==> config.mk <==
export PLATFORM = asap7
export DESIGN_NAME = instr_fetch_unit_flat
export DESIGN_NICKNAME = d
export VERILOG_FILES = /design/src/rtl/cpu_pkg.sv /design/src/rtl/instr_fetch_unit_if.sv /design/src/rtl/ifu_branch_target.sv /design/src/rtl/instr_fetch_unit.sv /design/src/flat_wrapper.sv
export SDC_FILE = /design/constraint.sdc
export NUM_CORES = 1
export LEC_CHECK = 0
export BUFFER_PORTS_ARGS = -buffer_cell BUFx2_ASAP7_75t_R
export CORE_UTILIZATION = 45
export CORNER = BC
export DETAILED_ROUTE_END_ITERATION = 12
export PLACE_DENSITY_LB_ADDON = 0.12
export SETUP_SLACK_MARGIN = 20.0
export SYNTH_ARGS = -nofsm -noshare
export SYNTH_HDL_FRONTEND = slang
export SYNTH_SLANG_ARGS = --single-unit
==> constraint.sdc <==
# times in ps, capacitances in fF
create_clock -name clk -period 270 [get_ports clk]
set_input_delay 27 -clock clk [delete_from_list [all_inputs] [get_ports clk]]
set_output_delay 27 -clock clk [all_outputs]
set_load 2 [all_outputs]
==> src/rtl/cpu_pkg.sv <==
// cpu_pkg: opcodes, instruction field positions and fetch state encoding shared by the control path
package cpu_pkg;

    localparam logic [5:0] OP_RFORMAT = 6'd0;
    localparam logic [5:0] OP_LW      = 6'd35;
    localparam logic [5:0] OP_SW      = 6'd43;
    localparam logic [5:0] OP_BEQ     = 6'd4;

    localparam int OP_MSB    = 31;
    localparam int OP_LSB    = 26;
    localparam int RS_MSB    = 25;
    localparam int RS_LSB    = 21;
    localparam int RT_MSB    = 20;
    localparam int RT_LSB    = 16;
    localparam int RD_MSB    = 15;
    localparam int RD_LSB    = 11;
    localparam int IMM_MSB   = 15;
    localparam int IMM_LSB   = 0;
    localparam int FUNCT_MSB = 5;
    localparam int FUNCT_LSB = 0;

    typedef enum logic [1:0] {RST, FETCH, ISSUE, WAIT_BR} fetch_state_e;

endpackage

==> src/rtl/instr_fetch_unit_if.sv <==
// instr_fetch_unit_if: instruction memory, issue and branch-resolve signals of the fetch unit
interface instr_fetch_unit_if #(parameter int ADDR_W = 32);

    logic              imem_req;
    logic [ADDR_W-1:0] imem_addr;
    logic              imem_ack;
    logic [31:0]       imem_rdata;
    logic              issue_valid;
    logic              issue_ready;
    logic [5:0]        op;
    logic [5:0]        funct;
    logic [4:0]        rs;
    logic [4:0]        rt;
    logic [4:0]        rd;
    logic [15:0]       imm;
    logic [ADDR_W-1:0] pc_plus4;
    logic              br_resolve_valid;
    logic              br_taken;
    logic [31:0]       instr_count;

    modport master (
        output imem_req, imem_addr, issue_valid, op, funct, rs, rt, rd, imm, pc_plus4, instr_count,
        input  imem_ack, imem_rdata, issue_ready, br_resolve_valid, br_taken
    );

    modport slave (
        input  imem_req, imem_addr, issue_valid, op, funct, rs, rt, rd, imm, pc_plus4, instr_count,
        output imem_ack, imem_rdata, issue_ready, br_resolve_valid, br_taken
    );

endinterface

==> src/rtl/ifu_branch_target.sv <==
// ifu_branch_target: beq target = pc_plus4 + (sign-extended imm << 2), wrapping modulo 2^ADDR_W
module ifu_branch_target #(
    parameter int ADDR_W = 32
) (
    input  logic [ADDR_W-1:0] pc_plus4,
    input  logic [15:0]       imm,
    output logic [ADDR_W-1:0] target
);

    assign target = pc_plus4 + ADDR_W'($signed({imm, 2'b00}));

endmodule

==> src/rtl/instr_fetch_unit.sv <==
// instr_fetch_unit: fetches instructions, holds them for issue and owns the PC including beq redirection
module instr_fetch_unit
    import cpu_pkg::*;
#(
    parameter int              ADDR_W   = 32,
    parameter logic [ADDR_W-1:0] RESET_PC = '0
) (
    input  logic                clk,
    input  logic                rst,
    instr_fetch_unit_if.master  bus
);

    fetch_state_e      state_q, state_d;
    logic [ADDR_W-1:0] pc_q, pc_d;
    logic [ADDR_W-1:0] pc_plus4_q, pc_plus4_d;
    logic [31:0]       ir_q, ir_d;
    logic [31:0]       count_q, count_d;
    logic [ADDR_W-1:0] br_target;

    ifu_branch_target #(.ADDR_W(ADDR_W)) u_branch_target (
        .pc_plus4 (pc_plus4_q),
        .imm      (ir_q[IMM_MSB:IMM_LSB]),
        .target   (br_target)
    );

    assign bus.imem_addr   = pc_q;
    assign bus.op          = ir_q[OP_MSB:OP_LSB];
    assign bus.rs          = ir_q[RS_MSB:RS_LSB];
    assign bus.rt          = ir_q[RT_MSB:RT_LSB];
    assign bus.rd          = ir_q[RD_MSB:RD_LSB];
    assign bus.imm         = ir_q[IMM_MSB:IMM_LSB];
    assign bus.funct       = ir_q[FUNCT_MSB:FUNCT_LSB];
    assign bus.pc_plus4    = pc_plus4_q;
    assign bus.instr_count = count_q;

    // next-state, PC update and handshake outputs; a beq leaves ISSUE early only if already resolved
    always_comb begin
        state_d         = state_q;
        pc_d            = pc_q;
        pc_plus4_d      = pc_plus4_q;
        ir_d            = ir_q;
        count_d         = count_q;
        bus.imem_req    = 1'b0;
        bus.issue_valid = 1'b0;
        case (state_q)
            RST: state_d = FETCH;
            FETCH: begin
                bus.imem_req = 1'b1;
                if (bus.imem_ack) begin
                    ir_d       = bus.imem_rdata;
                    pc_plus4_d = pc_q + ADDR_W'(4);
                    state_d    = ISSUE;
                end
            end
            ISSUE: begin
                bus.issue_valid = 1'b1;
                if (bus.issue_ready) begin
                    count_d = count_q + 32'd1;
                    if (ir_q[OP_MSB:OP_LSB] != OP_BEQ) begin
                        pc_d    = pc_plus4_q;
                        state_d = FETCH;
                    end else if (bus.br_resolve_valid) begin
                        pc_d    = bus.br_taken ? br_target : pc_plus4_q;
                        state_d = FETCH;
                    end else begin
                        state_d = WAIT_BR;
                    end
                end
            end
            WAIT_BR: begin
                if (bus.br_resolve_valid) begin
                    pc_d    = bus.br_taken ? br_target : pc_plus4_q;
                    state_d = FETCH;
                end
            end
            default: state_d = RST;
        endcase
    end

    // state, PC, instruction register and issue counter; reset aborts any transaction in flight
    always_ff @(posedge clk) begin
        if (rst) begin
            state_q    <= RST;
            pc_q       <= RESET_PC;
            pc_plus4_q <= '0;
            ir_q       <= '0;
            count_q    <= '0;
        end else begin
            state_q    <= state_d;
            pc_q       <= pc_d;
            pc_plus4_q <= pc_plus4_d;
            ir_q       <= ir_d;
            count_q    <= count_d;
        end
    end

endmodule

==> src/flat_wrapper.sv <==
// flat-port wrapper written by rule: the top's interface ports become plain ports
module instr_fetch_unit_flat import cpu_pkg::*;
#(
    parameter int              ADDR_W   = 32,
    parameter logic [ADDR_W-1:0] RESET_PC = '0
)
  (clk, rst, bus_imem_req, bus_imem_addr, bus_issue_valid, bus_op, bus_funct, bus_rs, bus_rt, bus_rd, bus_imm, bus_pc_plus4, bus_instr_count, bus_imem_ack, bus_imem_rdata, bus_issue_ready, bus_br_resolve_valid, bus_br_taken);
  instr_fetch_unit_if #(.ADDR_W(ADDR_W)) bus_i ();
  input  logic clk;
  input  logic rst;
  output wire logic [$bits(bus_i.imem_req)-1:0] bus_imem_req;
  output wire logic [$bits(bus_i.imem_addr)-1:0] bus_imem_addr;
  output wire logic [$bits(bus_i.issue_valid)-1:0] bus_issue_valid;
  output wire logic [$bits(bus_i.op)-1:0] bus_op;
  output wire logic [$bits(bus_i.funct)-1:0] bus_funct;
  output wire logic [$bits(bus_i.rs)-1:0] bus_rs;
  output wire logic [$bits(bus_i.rt)-1:0] bus_rt;
  output wire logic [$bits(bus_i.rd)-1:0] bus_rd;
  output wire logic [$bits(bus_i.imm)-1:0] bus_imm;
  output wire logic [$bits(bus_i.pc_plus4)-1:0] bus_pc_plus4;
  output wire logic [$bits(bus_i.instr_count)-1:0] bus_instr_count;
  input wire logic [$bits(bus_i.imem_ack)-1:0] bus_imem_ack;
  input wire logic [$bits(bus_i.imem_rdata)-1:0] bus_imem_rdata;
  input wire logic [$bits(bus_i.issue_ready)-1:0] bus_issue_ready;
  input wire logic [$bits(bus_i.br_resolve_valid)-1:0] bus_br_resolve_valid;
  input wire logic [$bits(bus_i.br_taken)-1:0] bus_br_taken;
  assign bus_imem_req = bus_i.imem_req;
  assign bus_imem_addr = bus_i.imem_addr;
  assign bus_issue_valid = bus_i.issue_valid;
  assign bus_op = bus_i.op;
  assign bus_funct = bus_i.funct;
  assign bus_rs = bus_i.rs;
  assign bus_rt = bus_i.rt;
  assign bus_rd = bus_i.rd;
  assign bus_imm = bus_i.imm;
  assign bus_pc_plus4 = bus_i.pc_plus4;
  assign bus_instr_count = bus_i.instr_count;
  assign bus_i.imem_ack = bus_imem_ack;
  assign bus_i.imem_rdata = bus_imem_rdata;
  assign bus_i.issue_ready = bus_issue_ready;
  assign bus_i.br_resolve_valid = bus_br_resolve_valid;
  assign bus_i.br_taken = bus_br_taken;
  instr_fetch_unit #(.ADDR_W(ADDR_W), .RESET_PC(RESET_PC)) u_core (.clk(clk), .rst(rst), .bus(bus_i));
endmodule
==> After elaboration in Yosys (flattened, before gate mapping) <==
Cells that the tools add are included.
{ "totals": {"ff_bits": 130, "inputBits": 38} }
{ "classes": {"add_sub_neg": 3, "eq_ne": 7, "n_mux": 13, "n_reduce_logical": 6} }
{ "op_table": {"columns": ["operator", "n"], "rows": [
  ["$mux W32", 4],
  ["$pmux W32 S2", 1],
  ["$add A32 B1 Y32 const B", 1],
  ["$add A32 B3 Y32 const B", 1],
  ["$add A32 B32 Y32", 1],
  ["$mux W2", 5],
  ["$pmux W2 S4", 1],
  ["$ne A2 B2 Y1 const B", 3],
  ["$ne A6 B3 Y1 const B", 1],
  ["$reduce_and A2 Y1", 3],
  ["$eq A2 B2 Y1 const B", 2],
  ["$reduce_and A3 Y1", 1],
  ["$eq A2 B1 Y1 const B", 1],
  ["$logic_not A2 Y1", 1],
  ["$mux W1", 2],
  ["$reduce_bool A2 Y1", 1]
]} }

==> Logic depth before layout (Yosys ltp) <==
Gate-level depths: netlist of run 1.
{ "logic_depth": {"word_depth": 6, "depth_mapped": 11} }

==> Modules after synthesis <==
A second synthesis of run 1 with hierarchy kept.
{ "hier_totals": {"hier_cells": 1043, "hier_area_um2": 125.388} }
{ "by_module_without_submodules": {"columns": ["mod", "n_inst", "cells_each", "area_each_um2", "seq_area_each_um2"], "rows": [
  ["instr_fetch_unit", 1, 801, 98.138, 37.908],
  ["ifu_branch_target", 1, 242, 27.250, 0.000]
]} }

==> Worst setup path before layout of run 1 <==
Ideal clock, no wire load.
{ "synth_timing": {"kind": "reg2reg", "from": "reg u_core.state_q[0]", "to": "reg u_core.count_q[31], in the netlist u_core.bus.instr_count[31]", "arrival_time_ps": 287.2, "path_slack_ps": -32.3, "stages_incl_launch_ff": 10, "n_path_buf": 1, "synth_period_minus_slack_ps": 302.3, "cell_sequence": "DFFHQNx1 INVx3 OR5x1 BUFx3 OR3x1 OR5x1 OR5x1 OR5x1 XNOR2x1 AND2x2"} }
{ "synth_between": {"elab_chain_cells": 2} }
{ "synth_rtl": {"columns": ["item", "line", "rtl"], "rows": [
  ["start: declaration", "instr_fetch_unit.sv:13", "fetch_state_e state_q, state_d;"],
  ["start signal: assignment", "instr_fetch_unit.sv:89", "state_q <= state_d;"],
  ["$eq A2 B2 Y1", "instr_fetch_unit.sv:45", "case (state_q)"],
  ["$reduce_and A2 Y1 (no line)", null, null],
  ["end signal: assignment", "instr_fetch_unit.sv:93", "count_q <= count_d;"],
  ["end: declaration", "instr_fetch_unit.sv:17", "logic [31:0] count_q, count_d;"]
]} }
Every way passes these cells.
A chain may end at the register's enable or synchronous reset.

==> Worst setup path after layout of run 1 <==
{ "layout_timing": {"from": "reg u_core.count_q[13], in the netlist u_core.bus.instr_count[13]", "to": "reg u_core.count_q[31], in the netlist u_core.bus.instr_count[31]"} }
{ "layout_between": {"elab_chain_cells": 1} }
{ "layout_rtl": {"columns": ["item", "line", "rtl"], "rows": [
  ["$add A32 B1 Y32", "instr_fetch_unit.sv:58", "count_d = count_q + 32'd1;"]
]} }
Every way passes these cells.

==> results by group, run 1 <==
Placement
  – Post-DP HPWL: approximately 2.5 mm
  – PortBufs: 178
  – Placed cell count: 1407
  – Gpl congestion: 0.593

Drt
  – Drt total wl: 3.44 mm
  – 1st-pass router iterations: 4
  – Via-to-Cell Ratio: ~7.5
  – Antenna-violating nets left: 0
  – DR iter-0 viols: 312
  – # DRC: 0
  – Post-DR wirelength/cell: between 2 and 2.5 µm
  – Via Count: 11184

Worst setup path
  – CP cell instances: OR4x1, OR3x1, OR2x2, OR5x1, OR5x1, OR5x1, XNOR2x1, AND2x2
  – Crit-path slowest cell: OR5x1
  – CP arrival: 329 ps
  – CP Capture Type: register
  – Max incr delay on CP: 42 ps
  – WS Path Type: register to register
  – CP startpoint kind: register
  – Worst endpoint required time: 329 ps
  – Worst path top cell family by delay: simple AND/OR/NAND/NOR gates
  – CP bufs+invs: 0
  – Crit path top cell by count: OR5x1
  – Max FO, Critical Path: 5

Timing
  – Slew @ Worst Pin: 110 ps
  – Slew Viols, Final: 0
  – Final Hold Viols: 0
  – Total negative setup slack: 0 ps
  – RSZ-0062 raised after global routing: yes
  – Layout Skew: 6.58 ps
  – Slew HR: 65.6%
  – Hold_ws: between 7 and 8 ps
  – Fin crit period: ~270 ps
  – Fmax: 3710 MHz
  – Final worst-path cycle share: 99.9%
  – Final setup violation count: 0

Power
  – NetSw: 0.590 mW
  – Power Dens Cells: 12300 mW/mm²
  – Fraction of power spent switching nets: ~30%
  – Sequential share of power: between 40% and 50%
  – Internal power: 1.39 mW
  – Clock share of power: between 30% and 40%
  – P_leak: 119 nW
  – Power share of the combinational group: 20.2%
  – Max VDD drop: 5.48 mV

Layout
  – Synth-to-layout area growth: 22.1%
  – Fillers: 1573
  – Fraction of layout cells with a size suffix above 1: 49.0%
  – Final net count: 1397
  – Multi-input logic area: 81.0 µm²
  – Reg area: 38.0 µm²
  – Fin cells: 1495
  – Util after Layout: between 50% and 60%
  – Number of diodes: 0

Clocking
  – CTS Buf Count: 17
  – CTS tree: built
  – Clock Latency Late Sink: 65 ps
  – H-tree levels: 4
  – Clk sinks: 130
  – Clock Tree Root: BUFx4
  – Clk buf depth: 2
  – Clk slew on worst S/H paths: 13 ps

Floorplanning
  – Height of the chip: 19.1 µm
  – Die area: 364 µm²
  – Die width: approximately 19 µm
  – Core area: ~280 µm²
  – Io pins: 179
  – Starting density of the core: 46.1%
  – Num rows: between 60 and 70

Logic synthesis
  – Ys async rst share: 0%
  – Combinational family with the most area after synthesis: simple AND/OR/NAND/NOR gates
  – Simple-Gate Fraction of Synth Area: 30.7%
  – Synth unique cells: 42
  – Most numerous cell in the Yosys netlist: INVx1
  – Post-synth top area share: 28.9%
  – Mapped cell area: 131 µm²
  – Seq cells post-synth: 130
  – Top cells by count, synth: INVx1 (137), DFFHQNx1 (130), BUFx2 (87)
  – Synth top area cells: DFFHQNx1 (29%), XNOR2x2 (6.1%), BUFx2 (4.8%)
  – Adder-Cell Fraction of Synth Area: 0.755%
  – Compound-gate portion of the synthesized area: 22.2%
  – Area leader, netlist: DFFHQNx1
  – Xor/xnor cell area share of the yosys netlist: 7.84%
  – Seq/Total Area, Yosys: between 20% and 30%
  – Mean post-synth cell area: 0.119 µm²
  – Ys Warns: 1
  – Ys flop type: DFFHQNx1
  – Post-Syn Nets: 1142
  – Post-Syn Instances: around 1100

Job
  – Max cap viols: 0

Outcome
  – Status: completed

GRT
  – Vias in the first global route: 10029
  – Gr ovfl total: 0
  – GRT Resource Usage Total: 11.3%
  – Largest net degree at the start of global routing: 47
  – Global-route wire length before repair: 5.25 mm

Min path
  – Hold Crit Class: primary input to register
[per-layer routing]
layer,GRT usage (%),up-vias,wire [µm]
M7,0,-,0
M6,0,0,0
M5,2.77,0,104
M4,2.78,121,287
M3,22.9,660,1650
M2,26.6,6066,1400
M1,-,4337,-
[sequential cells by signal (all words and copies together) (netlist names)]
signal,cells
u_core.bus.imem_addr,32
u_core.bus.instr_count,32
u_core.bus.pc_plus4,32
u_core.ir_q,32
u_core.state_q,2
[final timing paths]
kind / cells past startpoint / slack, ps / end / startpoint
hold reg to reg: 2 / 48 / u_core.bus.instr_count[22] / u_core.bus.instr_count[22]
hold / removal: 3 / 7 / u_core.bus.instr_count[20] / rst
setup reg to reg: 8 / 0.1 / u_core.bus.instr_count[31] / u_core.bus.instr_count[13]
setup / recovery: 8 / 0.1 / u_core.bus.instr_count[31] / u_core.bus.instr_count[13]
[area by class of cell]
type | instances | share of cell area (%)
timing repair buffer | 326 | 16.4
multi-input combinational | 745 | 50.5
inverter | 138 | 3.81
tap | 124 | 2.25
clock inverter | 12 | 1.01
clock buffer | 20 | 2.36
sequential | 130 | 23.7
[worst reg2reg max path, stage delays in order, from the launching register on]
cell      delay, ps
DFFHQNx1         38
OR4x1            30
OR3x1            24
OR2x2            18
OR5x1            42
OR5x1            39
OR5x1            39
XNOR2x1          18
AND2x2           15
[power groups by stage]
| stage | registers, mW | logic (mW) | clock network [mW] |
|---|---|---|---|
| 2_1_floorplan | 0.821 | 0.290 | 0 |
| 3_3_place_gp | 0.823 | 0.384 | 0 |
| 3_5_place_dp | 0.823 | 0.385 | 0 |
| 4_1_cts | 0.800 | 0.398 | 0.783 |
| 5_1_grt | 0.802 | 0.415 | 0.807 |
| 6_report | 0.800 | 0.399 | 0.776 |
[cell usage in the layout, fill, tap and decap left out, types with 7 or more instances in the layout]
cell / Yosys / routed
AO32x1: 15 / 15
DFFHQNx1: 130 / 127
XOR2x2: 12 / 12
BUFx2: 87 / 212
OR3x1: 55 / 55
AO21x1: 49 / 49
OR2x2: 65 / 65
INVx1: 137 / 134
BUFx3: 3 / 101
XNOR2x2: 50 / 50
AND3x1: 61 / 61
AND4x1: 27 / 27
OR5x1: 20 / 20
BUFx6f: 0 / 14
OR4x1: 30 / 30
AOI21x1: 14 / 14
OA22x2: 7 / 7
OAI21x1: 23 / 23
AND5x1: 10 / 10
AND2x2: 61 / 59
BUFx10: 0 / 16
NAND3x1: 7 / 7
AO221x1: 13 / 13
NOR2x1: 21 / 19
OA21x2: 36 / 36
OA211x2: 54 / 54
NAND2x1: 66 / 66
[repair_timing]
| item | 4_1_cts | 5_1_grt |
|---|---|---|
| endpoints found under the setup margin | 26 | 38 |
| endpoints found under the hold margin | 33 | 0 |
| cloned | 0 | 0 |
| hold buffers | 33 | 0 |
| pin swaps | 28 | 40 |
| resized for setup | 4 | 9 |
| setup buffers | 13 | 10 |
[logic make-up (layout without fill, tap and decap cells)]
kind of cell               Yosys count  in the layout
buffers and inverters              228            496
adders and majority gates            7              7
AOI/OAI and AO/OA                  243            243
DFF                                130            130
xor gates and xnor gates            64             64
and+or+nand+nor                    431            431
[per-stage QoR]
step	instance area [µm²]	power, mW	worst slack [ps]
2_1_floorplan	132	1.11	-21.5
3_3_place_gp	150	1.21	-3.54
3_5_place_dp	150	1.21	-3.75
4_1_cts	159	1.98	1.96
5_1_grt	160	2.02	-5.14
6_report	160	1.98	0.145
Power figures use the tool's default switching activity.
==> run 2: changes to the inputs <==
==> constraint.sdc (replaced) <==
# times in ps, capacitances in fF
create_clock -name clk -period 270 [get_ports clk]
set_input_delay 13.5 -clock clk [delete_from_list [all_inputs] [get_ports clk]]
set_output_delay 13.5 -clock clk [all_outputs]
set_load 2 [all_outputs]
==> run 2 against run 1 <==
  * Clock-buffer cell count up 4
  * Combinational power increased by 3%
  * Clock skew fell by 2.4 ps
  * Power grew 8.0%
==> results by group, run 2 (synthesis results as in run 1) <==
Worst setup path
  – CP bufs+invs: 1
  – Worst path top cell family by delay: simple AND/OR/NAND/NOR gates
  – Crit-path slowest cell: OR4x2
  – CP arrival: 319 ps
  – CP cell instances: OR5x1, OR5x1, OR4x2, OR3x2, OR4x1, BUFx3, OAI21x1, AO32x1
  – Max FO, Critical Path: 4
  – Max incr delay on CP: 39 ps
  – CP startpoint kind: register
  – Crit path top cell by count: OR5x1
  – WS Path Type: register to register
  – Worst endpoint required time: 325 ps
  – CP Capture Type: register

Drt
  – 1st-pass router iterations: 4
  – Via Count: about 11000
  – Via-to-Cell Ratio: 7.38
  – DR iter-0 viols: 204
  – # DRC: 0
  – Antenna-violating nets left: 0
  – Post-DR wirelength/cell: 2.24 µm
  – Drt total wl: 3.45 mm

Layout
  – Most frequent cells in the layout: BUFx2 (250), INVx1 (134), DFFHQNx1 (127)
  – Final net count: 1439
  – Number of diodes: 0
  – Synth-to-layout area growth: 25.1%
  – Leading cell type in the layout, fill and taps excluded: BUFx2
  – Fraction of layout cells with a size suffix above 1: 50.4%
  – Final instance area: 164 µm²
  – Util after Layout: 57.7%

Timing
  – RSZ-0062 raised after global routing: yes
  – Layout Skew: 4.22 ps
  – Fin crit period: roughly 260 ps
  – Final Hold Viols: 0
  – Final setup violation count: 0
  – Slew @ Worst Pin: 105 ps
  – Total negative setup slack: 0 ps
  – Slew Viols, Final: 0
  – Fmax: 3780 MHz
  – Setup ws final: 5.73 ps
  – Final worst-path cycle share: 97.9%
  – Slew HR: 67.2%

Outcome
  – Status: completed

Power
  – Tot Pwr: 2.13 mW
  – P_leak: ~120 nW
  – Power Dens Cells: 13000 mW/mm²
  – Max VDD drop: 6.31 mV

Clocking
  – Clock Tree Root: BUFx4
  – Clk sinks: 130
  – CTS tree: built
  – Clock Latency Late Sink: 64 ps
  – Clk buf depth: 2
  – CTS Buf Count: 17
  – Clk slew on worst S/H paths: around 12 ps
  – H-tree levels: 4

Floorplanning
  – Height of the chip: 19.1 µm
  – Core area: 285 µm²
  – Starting density of the core: 46.1%
  – Io pins: 179
  – Die area: around 360 µm²
  – Num rows: 62
  – Die width: 19.1 µm

GRT
  – M4 usage: roughly 2.9%
  – M2 usage: 26.7%
  – Global-route wire length before repair: 5.29 mm
  – Gr ovfl total: 0
  – Vias in the first global route: between 10000 and 15000
  – GRT Resource Usage Total: 11.3%
  – Largest net degree at the start of global routing: 47
  – Layer carrying the most global-route usage: M2
  – GRT M3 Usage: 22.9%

Min path
  – Hold Crit Class: primary input to register

Placement
  – PortBufs: ~180
  – Area post-placement: 150 µm²
  – Post-DP HPWL: 2.53 mm
  – Place WS: around 0.16 ps
  – Gpl congestion: 0.588

Job
  – Max cap viols: 0
## run 2: cell types whose count changed in the layout (fill, tap and decap cells not counted), moves of 2 or more
cell / before / now
BUFx6f: 14 / 8
NOR2x2: 2 / 0
BUFx4f: 1 / 3
BUFx24: 0 / 3
INVx3: 5 / 2
BUFx3: 101 / 110
NOR2x1: 19 / 21
BUFx2: 212 / 250
## run 2: worst reg2reg max path: stages, from the launching register on
cell and delay [ps]:
DFFHQNx1 38, OR5x1 38, OR5x1 35, OR4x2 39, OR3x2 32, OR4x1 31
BUFx3 18, OAI21x1 8, AO32x1 19
## run 2: routing by layer
metal | routed length (µm) | part of all wire [%]
M7 | 0 | 0
M6 | 0 | 0
M5 | 91 | 2.6
M4 | 307 | 8.9
M3 | 1660 | 48
M2 | 1380 | 40
## run 2: area by class of cell
class	count	area (µm²)
inverter	138	6.11
clock buffer	24	5.22
fill	1595	120
multi-input combinational	745	80.9
sequential	130	38.0
timing repair buffer	368	29.1
tap	124	3.62
clock inverter	8	1.50
## run 2: path summary, 6_finish.rpt
check | startpoint | to | slack, ps | cells past startpoint
hold / removal | bus_br_resolve_valid | u_core.bus.imem_addr[11] | 6 | 3
setup / recovery | u_core.bus.imem_addr[6] | u_core.bus.pc_plus4[30] | 6 | 8
hold reg to reg | u_core.bus.instr_count[26] | u_core.bus.instr_count[26] | 48 | 2
setup reg to reg | u_core.bus.imem_addr[6] | u_core.bus.pc_plus4[30] | 6 | 8
## run 2: what timing repair did
action,in CTS,in global routing
setup buffers,16,14
gates resized for setup,2,6
endpoints found under the setup margin,26,40
cloned,0,0
pin swaps,32,47
hold buffers,71,0
hold endpoints to repair,46,0
## run 2: where the power goes
part,leakage (nW),total (mW),switching (mW),internal (mW)
Combinational,94.8,0.410,0.210,0.200
Clock,5.73,0.923,0.354,0.570
Sequential,21.5,0.800,0.0283,0.772
## run 2: stage by stage
step | std cells | hold slack, ps
finish | 1537 | 6.34
global route | 1537 | 2.98
CTS | 1523 | 0.621
detailed placement | 1404 | 46.2
global placement | 1404 | 46.1
floorplan | 1103 | 21.2
==> run 3: changes to the inputs <==
--- a/config.mk
+++ b/config.mk
@@ -9,6 +9,7 @@
 export CORE_UTILIZATION = 45
 export CORNER = BC
 export DETAILED_ROUTE_END_ITERATION = 12
+export MAX_ROUTING_LAYER = M5
 export PLACE_DENSITY_LB_ADDON = 0.12
 export SETUP_SLACK_MARGIN = 20.0
 export SYNTH_ARGS = -nofsm -noshare
==> run 3 against run 2 <==
  * First-iteration DRC count grew 5.9%
  * Sequential share of layout area is essentially flat
  * Power shrank 1.0%
  * Hold slack gained 0.41 ps
  * Fmax shrank 0.47%
  * Cell count shrank 0.26%
  * Clock skew grew 2.9 ps
  * Core utilization is essentially flat
  * Non-clock buffer count shrank 4
==> results by group, run 3 (synthesis results as in run 1) <==
Worst setup path
  – Crit path top cell by count: OR5x1
  – CP Capture Type: register
  – Reg-to-reg endpoint: u_core.bus.pc_plus4[30]
  – Flop-to-flop setup slack: roughly 4.5 ps
  – CP arrival: approximately 320 ps
  – Worst endpoint required time: between 300 and 400 ps
  – Cells on worst reg2reg path: 8
  – Max FO, Critical Path: 3
  – WS Path Type: register to register
  – CP cell instances: OR5x1, OR5x1, OR4x2, OR3x2, OR4x1, BUFx3, OAI21x1, AO32x1
  – Crit-path slowest cell: DFFHQNx1
  – CP startpoint kind: register
  – RR Startpoint: u_core.bus.imem_addr[4]
  – Max incr delay on CP: ~38 ps

Timing
  – Fin crit period: 266 ps
  – Final worst-path cycle share: between 90% and 100%
  – RSZ-0062 raised after global routing: yes
  – Fmax: 3770 MHz
  – Final Hold Viols: 0
  – Layout Skew: roughly 7.2 ps
  – Final setup violation count: 0
  – Hold_ws: 6.76 ps
  – Slew HR: 61.5%
  – Slew Viols, Final: 0
  – Total negative setup slack: 0 ps
  – Slew @ Worst Pin: ~120 ps

GRT
  – Largest net degree at the start of global routing: 47
  – Gr ovfl total: 0
  – Vias in the first global route: 10212
  – GRT Resource Usage Total: roughly 15%
  – Global-route wire length before repair: approximately 5.3 mm

Placement
  – Gpl congestion: around 0.66
  – Placed cell count: 1404
  – Post-DP HPWL: 2.50 mm
  – PortBufs: 178

Drt
  – Post-DR wirelength/cell: between 2 and 2.5 µm
  – Drt total wl: 3.44 mm
  – Antenna-violating nets left: 0
  – # DRC: 0
  – Via Count: 11301
  – DR iter-0 viols: 216
  – Via-to-Cell Ratio: between 7 and 8
  – 1st-pass router iterations: 4

Clocking
  – CTS tree: built
  – Clock Latency Late Sink: about 66 ps
  – H-tree levels: 4
  – Clk slew on worst S/H paths: 16 ps
  – Clock Tree Root: BUFx4
  – Clk buf depth: 2
  – Clk sinks: 130
  – CTS Buf Count: 17

Layout
  – Most frequent cells in the layout: BUFx2 (249), INVx1 (134), DFFHQNx1 (127)
  – Leading cell type in the layout, fill and taps excluded: BUFx2
  – Number of diodes: 0
  – Synth-to-layout area growth: 25.1%
  – Final net count: approximately 1400
  – Fraction of layout cells with a size suffix above 1: roughly 50%
  – Fin cells: 1533

Floorplanning
  – Height of the chip: between 15 and 20 µm
  – Num rows: 62
  – Die width: 19.1 µm
  – Io pins: 179
  – Starting density of the core: 46.1%
  – Core area: 285 µm²
  – Die area: 364 µm²

Power
  – P_leak: 122 nW
  – Max VDD drop: 4.92 mV
  – Tot Pwr: 2.11 mW
  – Power Dens Cells: ~13000 mW/mm²

Min path
  – Hold Crit Class: primary input to register
  – Hold Crit Depth: 5
  – Hold Crit Endpoint: u_core.ir_q[6]
  – Hold Path Origin: bus_imem_rdata[6]

Outcome
  – Status: completed

Job
  – Max cap viols: 0
run 3: cell types whose count changed in the layout (fill, tap and decap cells not counted):
cell,previous run,this run
AND3x2,0,1
CKINVDCx5p33,2,3
BUFx3,110,104
BUFx2,250,249
BUFx24,3,2
INVx6,2,1
NOR2x1,21,20
NOR2x2,0,1
AND3x1,61,60
BUFx12,1,2
BUFx6f,8,11
run 3: how the worst max path moves through the flow:
stage | to | startpoint | cells past startpoint
floorplan | u_core.bus.pc_plus4[29] | u_core.bus.imem_addr[5] | 8
global placement | u_core.bus.instr_count[31] | u_core.bus.instr_count[16] | 8
detailed placement | u_core.bus.instr_count[31] | u_core.bus.instr_count[15] | 8
CTS | u_core.bus.instr_count[31] | u_core.bus.instr_count[13] | 8
global route | u_core.bus.imem_addr[22] | u_core.ir_q[0] | 10
finish | u_core.bus.pc_plus4[30] | u_core.bus.imem_addr[4] | 8
run 3: worst max-delay path: cells and delay by family (launching register included):
family                 cells  cell delay (ps)
AND/OR/NAND/NOR            5              172
flip-flops                 1               38
AO/OA/AOI/OAI              2               26
buffers and inverters      1               18
run 3: timing repair:
action	in CTS	in global routing
pin swaps	33	48
resized for setup	1	12
endpoints found under the setup margin	24	35
setup buffers	11	15
hold endpoints to repair	47	0
hold buffers	71	0
run 3: where the power goes:
group / switching, mW / internal (mW) / leakage, nW
clock: 0.353 / 0.549 / 5.55
combinational: 0.210 / 0.199 / 94.8
sequential: 0.0282 / 0.772 / 21.5
run 3: routing by layer:
layer / wire length (µm) / vias up / global-route usage [%]
M1: - / 4413 / -
M2: 1380 / 6121 / 26.7
M3: 1680 / 649 / 23.2
M4: 296 / 118 / 2.45
M5: 93 / 0 / 2.63
M6: 0 / 0 / -
M7: 0 / - / -
run 3: per-stage QoR:
step / setup slack [ps] / cell area, µm² / util, %
global route: -0.992 / 164 / 57.7
floorplan: -21.5 / 132 / -
global placement: 0.674 / 150 / 52.5
detailed placement: 0.241 / 150 / 52.5
CTS: 6.92 / 162 / 57.1
finish: 4.47 / 164 / 57.7
run 3: layout make-up:
class / instances / area [µm²]
clock buffer: 24 / 5.06
inverter: 138 / 6.11
timing repair buffer: 364 / 28.9
fill: 1620 / 120
clock inverter: 8 / 1.71
tap: 124 / 3.62
multi-input combinational: 745 / 81.0
sequential: 130 / 38.0
